<file path="src/rtl/tcp_rx_read_scheduler.sv">
// tcp_rx_read_scheduler: queues RX notifications and runs one read_package request at a time through to tlast.
// Define TCP_RX_SCHED_LEN_CHECK_EN to also flag reads whose received byte count differs from the notified length.
module tcp_rx_read_scheduler #(
  parameter int          NOTIF_DEPTH   = 16,
  parameter int          FIFO_THRESH   = 1000,
  parameter logic [31:0] TIMEOUT_CYCLE = 32'h0EE6_B280
) (
  input  logic        clk,
  input  logic        rstn,
  input  logic        s_notif_valid,
  output logic        s_notif_ready,
  input  logic [87:0] s_notif_data,
  output logic        m_read_pkg_valid,
  input  logic        m_read_pkg_ready,
  output logic [31:0] m_read_pkg_data,
  input  logic        rx_meta_valid,
  input  logic [15:0] rx_meta_session,
  input  logic        rx_data_fire,
  input  logic [63:0] rx_data_keep,
  input  logic        rx_data_last,
  input  logic [31:0] rx_fifo_count,
  output logic        busy,
  output logic [31:0] stat_reads,
  output logic [31:0] stat_timeouts,
  output logic [31:0] stat_drops,
  output logic [31:0] stat_errors
);
  localparam int AW = $clog2(NOTIF_DEPTH);
  localparam logic [1:0] IDLE = 2'd0, ISSUE = 2'd1, WAIT_META = 2'd2, WAIT_DATA = 2'd3;
  logic [1:0]    state;
  logic [31:0]   q_mem [NOTIF_DEPTH];
  logic [AW-1:0] wr_ptr, rd_ptr;
  logic [AW:0]   q_cnt;
  logic [15:0]   cur_session, cur_len, n_len;
  logic [31:0]   timer;
  logic          last_seen, full, empty, push, drop, pop, waiting, tap, last_now, done, tmo, sess_err, len_err;
  logic [32:0]   err_sum;
  logic          unused_notif;
  assign n_len = s_notif_data[31:16];
  assign unused_notif = ^s_notif_data[87:32];
  assign full = q_cnt == (AW+1)'(NOTIF_DEPTH);
  assign empty = q_cnt == '0;
  assign s_notif_ready = ~full;
  assign push = s_notif_valid & ~full & (n_len != 16'd0);
  assign drop = s_notif_valid & ~full & (n_len == 16'd0);
  assign pop = (state == IDLE) & ~empty & (rx_fifo_count <= 32'(FIFO_THRESH));
  assign waiting = (state == WAIT_META) | (state == WAIT_DATA);
  assign tap = rx_meta_valid | rx_data_fire;
  assign last_now = rx_data_fire & rx_data_last;
  // A last beat seen before metadata parks the read in WAIT_META until metadata completes it.
  assign done = ((state == WAIT_META) & rx_meta_valid & (last_seen | last_now)) | ((state == WAIT_DATA) & last_now);
  assign tmo = waiting & ~tap & (timer == TIMEOUT_CYCLE - 32'd1);
  assign sess_err = (state == WAIT_META) & rx_meta_valid & (rx_meta_session != cur_session);
  assign m_read_pkg_valid = state == ISSUE;
  assign m_read_pkg_data = {cur_len, cur_session};
  assign busy = state != IDLE;
`ifdef TCP_RX_SCHED_LEN_CHECK_EN
  logic [16:0] byte_cnt, byte_nxt;
  logic [17:0] byte_sum;
  logic [6:0]  pc;
  always_comb begin
    pc = '0;
    for (int i = 0; i < 64; i++) pc = pc + 7'(rx_data_keep[i]);
  end
  assign byte_sum = {1'b0, byte_cnt} + (rx_data_fire ? 18'(pc) : 18'd0);
  assign byte_nxt = byte_sum[17] ? '1 : byte_sum[16:0];
  assign len_err = done & (byte_nxt != {1'b0, cur_len});
  always_ff @(posedge clk) begin
    if (!rstn || state == ISSUE) byte_cnt <= '0;
    else if (busy) byte_cnt <= byte_nxt;
  end
`else
  logic unused_keep;
  assign unused_keep = ^rx_data_keep;
  assign len_err = 1'b0;
`endif
  assign err_sum = {1'b0, stat_errors} + 33'(sess_err) + 33'(len_err);
  always_ff @(posedge clk) if (push) q_mem[wr_ptr] <= s_notif_data[31:0];
  always_ff @(posedge clk) begin
    if (!rstn) begin
      state <= IDLE;
      wr_ptr <= '0;
      rd_ptr <= '0;
      q_cnt <= '0;
      cur_session <= '0;
      cur_len <= '0;
      timer <= '0;
      last_seen <= 1'b0;
      stat_reads <= '0;
      stat_timeouts <= '0;
      stat_drops <= '0;
      stat_errors <= '0;
    end else begin
      if (push) wr_ptr <= wr_ptr + 1'b1;
      if (pop) rd_ptr <= rd_ptr + 1'b1;
      q_cnt <= q_cnt + (AW+1)'(push) - (AW+1)'(pop);
      timer <= (waiting & ~tap) ? timer + 32'd1 : 32'd0;
      last_seen <= (state == WAIT_META) & (last_seen | last_now);
      case (state)
        IDLE: if (pop) begin
          state <= ISSUE;
          cur_session <= q_mem[rd_ptr][15:0];
          cur_len <= q_mem[rd_ptr][31:16];
        end
        ISSUE: if (m_read_pkg_ready) state <= WAIT_META;
        WAIT_META: state <= (done | tmo) ? IDLE : rx_meta_valid ? WAIT_DATA : WAIT_META;
        default: state <= (done | tmo) ? IDLE : WAIT_DATA;
      endcase
      if (done && stat_reads != '1) stat_reads <= stat_reads + 32'd1;
      if (tmo && stat_timeouts != '1) stat_timeouts <= stat_timeouts + 32'd1;
      if (drop && stat_drops != '1) stat_drops <= stat_drops + 32'd1;
      stat_errors <= err_sum[32] ? '1 : err_sum[31:0];
    end
  end
endmodule
</file>
<file path="config.mk">
export PLATFORM = asap7
export DESIGN_NAME = tcp_rx_read_scheduler
export DESIGN_NICKNAME = d
export VERILOG_FILES = /design/src/rtl/tcp_rx_read_scheduler.sv
export SDC_FILE = /design/constraint.sdc
export NUM_CORES = 1
export LEC_CHECK = 0
export BUFFER_PORTS_ARGS = -buffer_cell BUFx3_ASAP7_75t_R
export CAP_MARGIN = 20
export CORE_UTILIZATION = 50
export CORNER = BC
export DETAILED_ROUTE_END_ITERATION = 8
export PLACE_DENSITY_LB_ADDON = 0.08
export SYNTH_ARGS = -nofsm -noshare
export SYNTH_HDL_FRONTEND = slang
export SYNTH_SLANG_ARGS = --single-unit
</file>
<file path="constraint.sdc">
# times in ps, capacitances in fF
create_clock -name clk -period 558 [get_ports clk]
set_clock_uncertainty 10 [all_clocks]
set_input_delay 55.8 -clock clk [delete_from_list [all_inputs] [get_ports clk]]
set_output_delay 55.8 -clock clk [all_outputs]
set_load 10 [all_outputs]
</file>
==> results.yml, run 1 <==
power_and_ir_drop:
  switching_share_pct: 23.3
  switching_power_mw: 1.11
  power_density_nw_per_um2: 9160
  p_int_mw: 3.66
  ir_drop_uv: 3420
  p_comb_share_pct: 15.2
  seqPwrFrac_pct: 52.0
  p_clk_share_pct: 32.9
  leakagePower_nw: 352
finish:
  final_cell_mix: "DFFHQNx1 (716), AO21x1 (713), NOR2x1 (532), INVx1 (310), BUFx3 (268)"
  fillerInstances: 5205
  multi_input_area_um2: 241
  regArea_um2: 210
  n_antenna_cell: 0
  final_common_cell: "DFFHQNx1"
  nets: 4152
  area_delta_synth_final_pct: 7.00
  final_core_util_pct: 53.9
  layout-drive-gt1-share_pct: 25.2
clock_network:
  h-tree-depth: 2
  cts_sinks: 720
  cts_resized: 0
  cts_tree: "built"
  clock_path_buffers: 3
  cts.clk_slew.worst_paths_ps: 17
  cts-root-buf: "BUFx8"
  numCtsBuffers: 39
  worstSkewPairLatency_ps: 79
placement:
  gp_congestion: 0.541
  hpwl_um: 6260
  io_buffers: 249
detailed_routing:
  post_drt_wl_per_cell_um: 2.44
  routed_via_density: 7.58
  finalWirelength_um: 10400
  wl_m4_um: 738
  via_count: 32300
  drc: 0
  drtPass1Iterations: 4
  drt-initial-drc-count: 720
  ant_nets: 0
  routed-wl-m3_um: 4850
  wl_m2_um: 4670
sta:
  setup_tns_ps: 0
  max_freq_ghz: 2.53
  fin_crit_ps: 395
  fin_crit_sh_pct: 70.7
  worstMarginPinSlew_ps: 287
  finalSetupViolations: 0
  max-slew-margin-rel_pct: 10.2
  rsz0062_at_grt: "false"
  slew_viol_final: 0
  hold_viol_final: 0
logic_synthesis:
  synth_area_um2: 486
  synth_cells: 3878
  synth_seq_cells: 720
  syn_nets: 4086
  postSynthAreaPerCell_um2: 0.125
  yosysSeqAreaShare_pct: 43.2
  yosys_warnings: 1
  synth.distinct_cells: 34
setup_path:
  setup.worst_path.start_class: "flop"
  crit_path_max_incr_delay_ps: 85
  worstReg2RegStart: "rd_ptr[1]"
  crit_end: "cur_len[6]"
  cp-end-kind: "flop"
  cp_top_family: "compound AO/OA/AOI/OAI gates"
  critPathMaxFanout: 92
  cp-startpoint: "rd_ptr[1]"
  worstPathArrival_ps: 453
  cp_num_buf_inv: 1
  slowest_stage: "OA211x2"
  worstRegToRegCells: 6
  r2r-end: "cur_len[6]"
  critPathKind: "reg -> reg"
  crit_required_ps: 617
  path_depth: 6
  r2r_setup_slack_ps: 163
  path_cells: "BUFx6f, OA211x2, OR3x1, AO21x1, AO21x1, AND3x1"
  path_common_cell: "AO21x1"
run:
  max_cap_violations: 0
global_route:
  grt_pass1_wl_um: 15700
  grt_max_degree: 94
  first_global_vias: 28300
  track_usage_pct: 11.0
  gr-total-overflow: 0
die:
  die-area_um2: 1100
  start_util_pct: 50.3
  fp.dieW_um: 33.2
  rows: 115
  core_area_um2: 966
  die_y_um: 33.2
  ios: 370
min_path:
  hold_depth: 2
  min_path_type: "in -> reg"
status:
  outcome: "finished clean"
-- timing repair --
item	4_1_cts	5_1_grt
hold endpoints to repair	489	0
setup buffers	0	0
hold buffers	35	0
setup endpoints to repair	0	0
-- metrics by stage --
stage / hold WS, ps / area, µm² / setup WS, ps / cells / power, mW
finish: 3.15 / 520 / 163 / 4261 / 4.77
CTS: 0.421 / 520 / 190 / 4261 / 4.79
global placement: 28.9 / 500 / 137 / 4156 / 3.26
detailed placement: 29.1 / 500 / 138 / 4156 / 3.26
global route: 2.51 / 520 / 158 / 4261 / 4.88
floorplan: 27.2 / 486 / 224 / 3878 / 3.20
-- state kept, by name, summed over array words and instances (netlist names), 5 cells and up --
| register | flops |
|---|---|
| stat_timeouts | 32 |
| timer | 32 |
| stat_drops | 32 |
| stat_errors | 32 |
| cur_len | 16 |
| q_cnt | 5 |
| q_mem | 512 |
| stat_reads | 32 |
| cur_session | 16 |
-- power by group through the flow --
stage	logic (mW)	clock network, mW	registers [mW]
floorplan	0.662	0	2.53
global placement	0.711	0	2.55
detailed placement	0.715	0	2.55
CTS	0.724	1.58	2.48
global route	0.759	1.63	2.49
finish	0.724	1.57	2.48
-- per-layer routing --
metal  up-vias  track usage [%]
M5           2             1.29
M4         176             2.07
M2       17800             28.5
M1       13000                -
M3        1338             21.8
M6           0                0
M7           -                0
-- Yosys cell counts (all sizes together) --
master	instances	area (µm²)
DFFHQN	720	210
AO21	713	62.4
NOR2	533	46.6
INV	313	13.7
BUF	300	22.1
NAND2	220	19.3
OA211	207	24.1
AND2	174	15.2
OR3	139	12.2
AND3	135	11.8
OR2	105	9.19
OAI21	84	9.80
OR4	66	6.74
XNOR2	49	7.87
OR5	27	3.15
OA21	23	2.35
XOR2	23	3.69
AND4	13	1.33
AOI21	9	1.05
AND5	7	0.816
NOR3	6	0.962
NAND3	4	0.642
AO32	2	0.233
AO22	1	0.131
AO33	1	0.146
AOI211	1	0.175
AOI22	1	0.146
FA	1	0.204
OA31	1	0.219
-- area by class of cell --
class,count,area share (%)
Clock buffer,66,3.32
Clock inverter,4,0.0729
Inverter,313,2.64
Multi-Input combinational cell,2545,46.4
Sequential cell,720,40.4
Tap cell,288,1.61
Timing Repair Buffer,325,5.61
-- logic make-up after synthesis --
logic type	Yosys count	share of synthesized area, %
fa+ha+maj	1	0.0420
xor+xnor	72	2.38
buf+inv	613	7.35
compound gates	1043	20.7
simple gates	1429	26.3
flops	720	43.2
-- worst min path at each step --
stage / startpoint / to / slack, ps
after floorplan: stat_drops[31] / stat_drops[31] / 27
after detailed placement: stat_drops[31] / stat_drops[31] / 29
after global routing: s_notif_data[16] / q_mem[3][16] / 3
after global placement: stat_drops[31] / stat_drops[31] / 29
final: s_notif_data[16] / q_mem[3][16] / 3
after CTS: s_notif_data[16] / q_mem[3][16] / 0.4
(Power assumes the default switching activity.)
==> run 2, diff against run 1 <==
--- a/config.mk
+++ b/config.mk
@@ -5,6 +5,7 @@
 export SDC_FILE = /design/constraint.sdc
 export NUM_CORES = 1
 export LEC_CHECK = 0
+export ABC_AREA = 1
 export BUFFER_PORTS_ARGS = -buffer_cell BUFx3_ASAP7_75t_R
 export CAP_MARGIN = 20
 export CORE_UTILIZATION = 50
==> constraint.sdc (replaced) <==
# times in ps, capacitances in fF
create_clock -name clk -period 350 [get_ports clk]
set_clock_uncertainty 10 [all_clocks]
set_input_delay 35 -clock clk [delete_from_list [all_inputs] [get_ports clk]]
set_output_delay 35 -clock clk [all_outputs]
set_load 10 [all_outputs]
==> run 2 against run 1 <==
  * Core utilization rose by 1.3 points
  * Synthesized cell count up 2.8%
  * Non-clock buffer count increased by 142
  * Wire length increased by 10%
  * Maximum frequency up 24%
  * First-iteration DRC count fell by 0.28%
  * Critical path type unchanged
  * Largest cell class unchanged
==> results.yml, run 2 <==
logic_synthesis:
  synth.top_cell.area_share_pct: 41.3
  yosysSeqAreaShare_pct: 41.3
  async_reset_ff_share_pct: 0
  synth_compound_area_share_pct: 27.4
  syn_nets: 4196
  synth_fa_ha_area_share_pct: 0.0401
  synth_seq_cells: 720
  yosys_warnings: 1
  synth_cells: 3988
  synthSimpleGateAreaFrac_pct: 21.4
  ys.flop_type: "DFFHQNx1"
  synth_area_um2: 509
  synth_xor_area_share_pct: 2.37
  netlist_top_cells_area: "DFFHQNx1 (41%), OA21x2 (13%), NAND2x1 (9.1%)"
  yosysTopAreaCell: "DFFHQNx1"
  postSynthAreaPerCell_um2: 0.128
  synth_commonest_cells: "DFFHQNx1 (720), OA21x2 (652), NAND2x1 (532), AO21x1 (441), INVx1 (375)"
  synth_comb_area_leader: "compound AO/OA/AOI/OAI gates"
  synth.distinct_cells: 46
  synth.most_common_cell: "DFFHQNx1"
die:
  rows: 117
  core_area_um2: 1010
  fp.dieW_um: 33.9
  die-area_um2: 1150
  ios: 370
  start_util_pct: 50.6
  die_y_um: 33.9
sta:
  worstMarginPinSlew_ps: 139
  slew_viol_final: 0
  hold_viol_final: 0
  fin_crit_ps: 318
  fin_crit_sh_pct: 91.0
  max-slew-margin-rel_pct: 56.7
  rsz0062_at_grt: "false"
  setup_tns_ps: 0
  finalSetupViolations: 0
  timing.final.ws_setup_ps: 31.7
  max_freq_ghz: 3.14
clock_network:
  h-tree-depth: 2
  worstSkewPairLatency_ps: 78
  cts.clk_slew.worst_paths_ps: 16
  cts_setup_buffers: 0
  hold_buffers: 114
  cts_sinks: 720
  cts-root-buf: "BUFx8"
  cts_tree: "built"
  numCtsBuffers: 39
  cts_resized: 0
  clock_path_buffers: 3
finish:
  final_cell_mix: "DFFHQNx1 (719), OA21x2 (652), NAND2x1 (531), AO21x1 (441), INVx1 (369)"
  nets: 4439
  area_delta_synth_final_pct: 9.17
  layout-drive-gt1-share_pct: 33.4
  final_common_cell: "DFFHQNx1"
  largest_reg_flops: 512
  final_area_um2: 556
  final_core_util_pct: 55.2
  regMostFlops: "q_mem"
  n_antenna_cell: 0
detailed_routing:
  wl_m4_um: 952
  ant_nets: 0
  via_count: 35100
  drc: 0
  finalWirelength_um: 11500
  drtPass1Iterations: 4
  drt-initial-drc-count: 718
  routed-wl-m3_um: 5350
  routed_via_density: 7.70
  post_drt_wl_per_cell_um: 2.53
  wl_m2_um: 5010
global_route:
  gr-total-overflow: 0
  track_usage_pct: 11.7
  first_global_vias: 30600
  grt_pass1_wl_um: 17200
  grt_max_degree: 73
status:
  outcome: "finished clean"
min_path:
  min_path_type: "in -> reg"
placement:
  hpwl_um: 7370
  pre_cts_ws_ps: 29.6
  gp_congestion: 0.557
  io_buffers: 249
  place_area_um2: 530
setup_path:
  crit_required_ps: 405
  critPathMaxFanout: 32
  worstPathArrival_ps: 373
  cp-end-kind: "flop"
  critPathKind: "reg -> reg"
  setup.worst_path.start_class: "flop"
power_and_ir_drop:
  leakagePower_nw: 388
  ir_drop_uv: 5970
  power_density_nw_per_um2: 12800
run:
  max_cap_violations: 0
==> run 2: changes by cell type in the layout (fill, tap and decap cells not counted), sizes merged, moves of 101 or more <==
cell   change
OA21     +629
AND2     -101
AO21     -257
NOR2     -246
OR3      -134
NAND2    +331
OA211    -186
BUF      +136
==> run 2: kinds of logic (layout without fill, tap and decap cells) <==
| logic type | after synthesis | after routing |
|---|---|---|
| xor+xnor | 75 | 75 |
| fa+ha+maj | 1 | 1 |
| buf+inv | 654 | 925 |
| compound gates | 1364 | 1364 |
| simple gates | 1174 | 1174 |
| flops | 720 | 720 |
==> run 2: final cells by class <==
type                       instances  area [µm²]
inverter                         389        17.4
multi-input combinational       2614         261
fill                            5514         451
sequential                       720         210
tap                              293        8.54
clock inverter                     9        1.01
clock buffer                      60        15.9
timing repair buffer             467        41.9
==> run 2: path summary, 6_finish.rpt <==
| path | cells after the start | startpoint | end | slack, ps |
|---|---|---|---|---|
| setup / recovery | 12 | q_cnt[2] | q_mem[0][10] | 32 |
| setup reg to reg | 12 | q_cnt[2] | q_mem[0][10] | 32 |
| hold reg to reg | 1 | stat_timeouts[9] | stat_timeouts[9] | 27 |
| hold / removal | 5 | s_notif_data[20] | q_mem[12][20] | 7 |
==> run 2: layer usage <==
layer,part of all wire [%],GRT usage (%)
M7,0,0
M6,0.026,0
M5,1.6,1.49
M4,8.3,1.95
M3,47,23.1
M2,44,30.2
==> run 2: critical path, cell delays in order, from the launching register on <==
cell	delay (ps)
DFFHQNx1	49
AND2x4	24
NAND2x2	11
OR2x6	18
NAND2x2	7
INVx2	8
AND2x4	20
AND3x1	45
NAND2x2	15
BUFx6f	23
NAND2x1	19
OA21x2	18
BUFx2	13
==> run 2: power by group <==
| group | internal (mW) | switching (mW) |
|---|---|---|
| Combinational | 0.582 | 0.371 |
| Sequential | 3.53 | 0.173 |
| Clock | 1.29 | 1.15 |
| Total | 5.40 | 1.69 |
==> run 2: through the flow <==
stage	hold WS (ps)	power, mW	instances
finish	7.15	7.09	4552
global route	2.09	7.25	4552
CTS	0.138	7.12	4552
detailed placement	26.2	4.72	4369
global placement	26.0	4.72	4369
floorplan	25.1	4.60	3988
==> run 3, diff against run 2 <==
--- a/config.mk
+++ b/config.mk
@@ -8,6 +8,7 @@
 export ABC_AREA = 1
 export BUFFER_PORTS_ARGS = -buffer_cell BUFx3_ASAP7_75t_R
 export CAP_MARGIN = 20
+export CORE_ASPECT_RATIO = 1.5
 export CORE_UTILIZATION = 50
 export CORNER = BC
 export DETAILED_ROUTE_END_ITERATION = 8
==> run 3 against run 2 <==
  * Sequential power is essentially flat
  * First-iteration DRC count shrank 9.9%
  * Global-route usage shrank 0.13 points
  * Register-to-register slack lost 5 ps
  * Clock power shrank 8.6%
  * Sequential share of layout area shrank 0.072 points
  * Via count shrank 1.2%
  * Wire length shrank 1.3%
  * Core utilization shrank 0.081 points
  * Critical path depth is the same
  * Maximum frequency shrank 1.4%
  * Largest power group unchanged
==> results.yml, run 3 (synthesis gave the netlist of run 2 again) <==
status:
  outcome: "finished clean"
finish:
  fillerInstances: 5507
  final_area_um2: 557
  final_core_util_pct: 55.1
  final_cells: 4630
  largest_reg_flops: 512
  regMostFlops: "q_mem"
  layout-drive-gt1-share_pct: 33.6
  n_antenna_cell: 0
  nets: 4451
  final_common_cell: "DFFHQNx1"
  multi_input_area_um2: 261
  area_delta_synth_final_pct: 9.38
  regArea_um2: 210
  final_cell_mix: "DFFHQNx1 (719), OA21x2 (652), NAND2x1 (531), AO21x1 (441), INVx1 (369)"
detailed_routing:
  finalWirelength_um: 11400
  routed_via_density: 7.48
  drt-initial-drc-count: 647
  drc: 0
  post_drt_wl_per_cell_um: 2.45
  wl_m2_um: 4650
  drtPass1Iterations: 6
  ant_nets: 0
  routed-wl-m3_um: 5830
  via_count: 34600
  wl_m4_um: 729
min_path:
  min_path_type: "in -> reg"
sta:
  hold_ws_ps: 5.14
  fin_crit_ps: 323
  slew_viol_final: 0
  rsz0062_at_grt: "false"
  finalSetupViolations: 0
  hold_viol_final: 0
  setup_tns_ps: 0
  fin_crit_sh_pct: 92.3
  max-slew-margin-rel_pct: 42.5
  max_freq_ghz: 3.10
  worstMarginPinSlew_ps: 184
  timing.final.ws_setup_ps: 27.0
clock_network:
  cts-root-buf: "BUFx8"
  cts_sinks: 720
  cts_setup_buffers: 0
  numCtsBuffers: 36
  cts_tree: "built"
  h-tree-depth: 2
  clock_path_buffers: 3
  cts.clk_slew.worst_paths_ps: 19
  worstSkewPairLatency_ps: 76
die:
  rows: 144
  die_y_um: 41.1
  die-area_um2: 1150
  fp.dieW_um: 28.0
  core_area_um2: 1010
  ios: 370
  start_util_pct: 50.4
setup_path:
  worstPathArrival_ps: 377
  slowest_stage: "DFFHQNx1"
  crit_required_ps: 404
  cp-end-kind: "flop"
  path_common_cell: "NAND2x2"
  critPathMaxFanout: 34
  crit_path_max_incr_delay_ps: 49
  path_cells: "AND2x4, NAND2x2, OR2x6, NAND2x2, INVx2, AND2x4, AND3x1, NAND2x2, BUFx6f, NAND2x1, OA21x2, BUFx2"
  setup.worst_path.start_class: "flop"
  r2r_setup_slack_ps: 27
  critPathKind: "reg -> reg"
global_route:
  track_usage_pct: 11.5
  first_global_vias: 31200
  gr-total-overflow: 0
  grt_pass1_wl_um: 17200
  grt_max_degree: 124
run:
  max_cap_violations: 0
power_and_ir_drop:
  ir_drop_uv: 6070
  power_density_nw_per_um2: 12300
  leakagePower_nw: 389
  power.total_mw: 6.87
placement:
  hpwl_um: 7660
  gp_congestion: 0.577
  io_buffers: 249
  pre_cts_ws_ps: 19.5
  dp.cells: 4453
  place_area_um2: 534
## run 3: per-layer routing
| metal | part of all wire [%] | vias up | track usage, % |
|---|---|---|---|
| M7 | 0 | - | 0 |
| M6 | 0 | 0 | 0 |
| M5 | 1.3 | 0 | 1.34 |
| M4 | 6.4 | 115 | 1.63 |
| M3 | 51 | 1293 | 25.1 |
| M2 | 41 | 19500 | 27.5 |
| M1 | - | 13700 | - |
## run 3: final timing paths
check / from / end / depth (start not counted)
max reg2reg: q_cnt[2] / q_mem[5][8] / 12
min reg2reg: stat_timeouts[9] / stat_timeouts[9] / 1
max: q_cnt[2] / q_mem[5][8] / 12
min: s_notif_data[2] / q_mem[10][2] / 6
## run 3: power by group
part / leakage, nW / switching (mW) / total, mW / internal [mW]
Combinational: 270 / 0.366 / 0.946 / 0.579
Clock: 14.3 / 1.10 / 2.23 / 1.13
Sequential: 104 / 0.173 / 3.70 / 3.52
Total: 389 / 1.64 / 6.87 / 5.23
## run 3: cell type report
cell class              instances  share of cell area [%]
multi-input cells            2614                    46.9
flip-flops and latches        720                    37.7
repair buffers                482                    7.74
inverters                     389                    3.12
clock buffers                  58                    2.55
well taps                     361                    1.89
clock inverters                 6                   0.113
## run 3: timing repair
item / 4_1_cts / 5_1_grt
gates resized for setup: 0 / 0
endpoints found under the hold margin: 494 / 0
hold buffers: 113 / 0
## run 3: critical path, delay by kind of cell (launching register included)
kind	cells	cell delay [ps]
flops	1	49
buf+inv	3	40
simple gates	8	155
compound gates	1	18
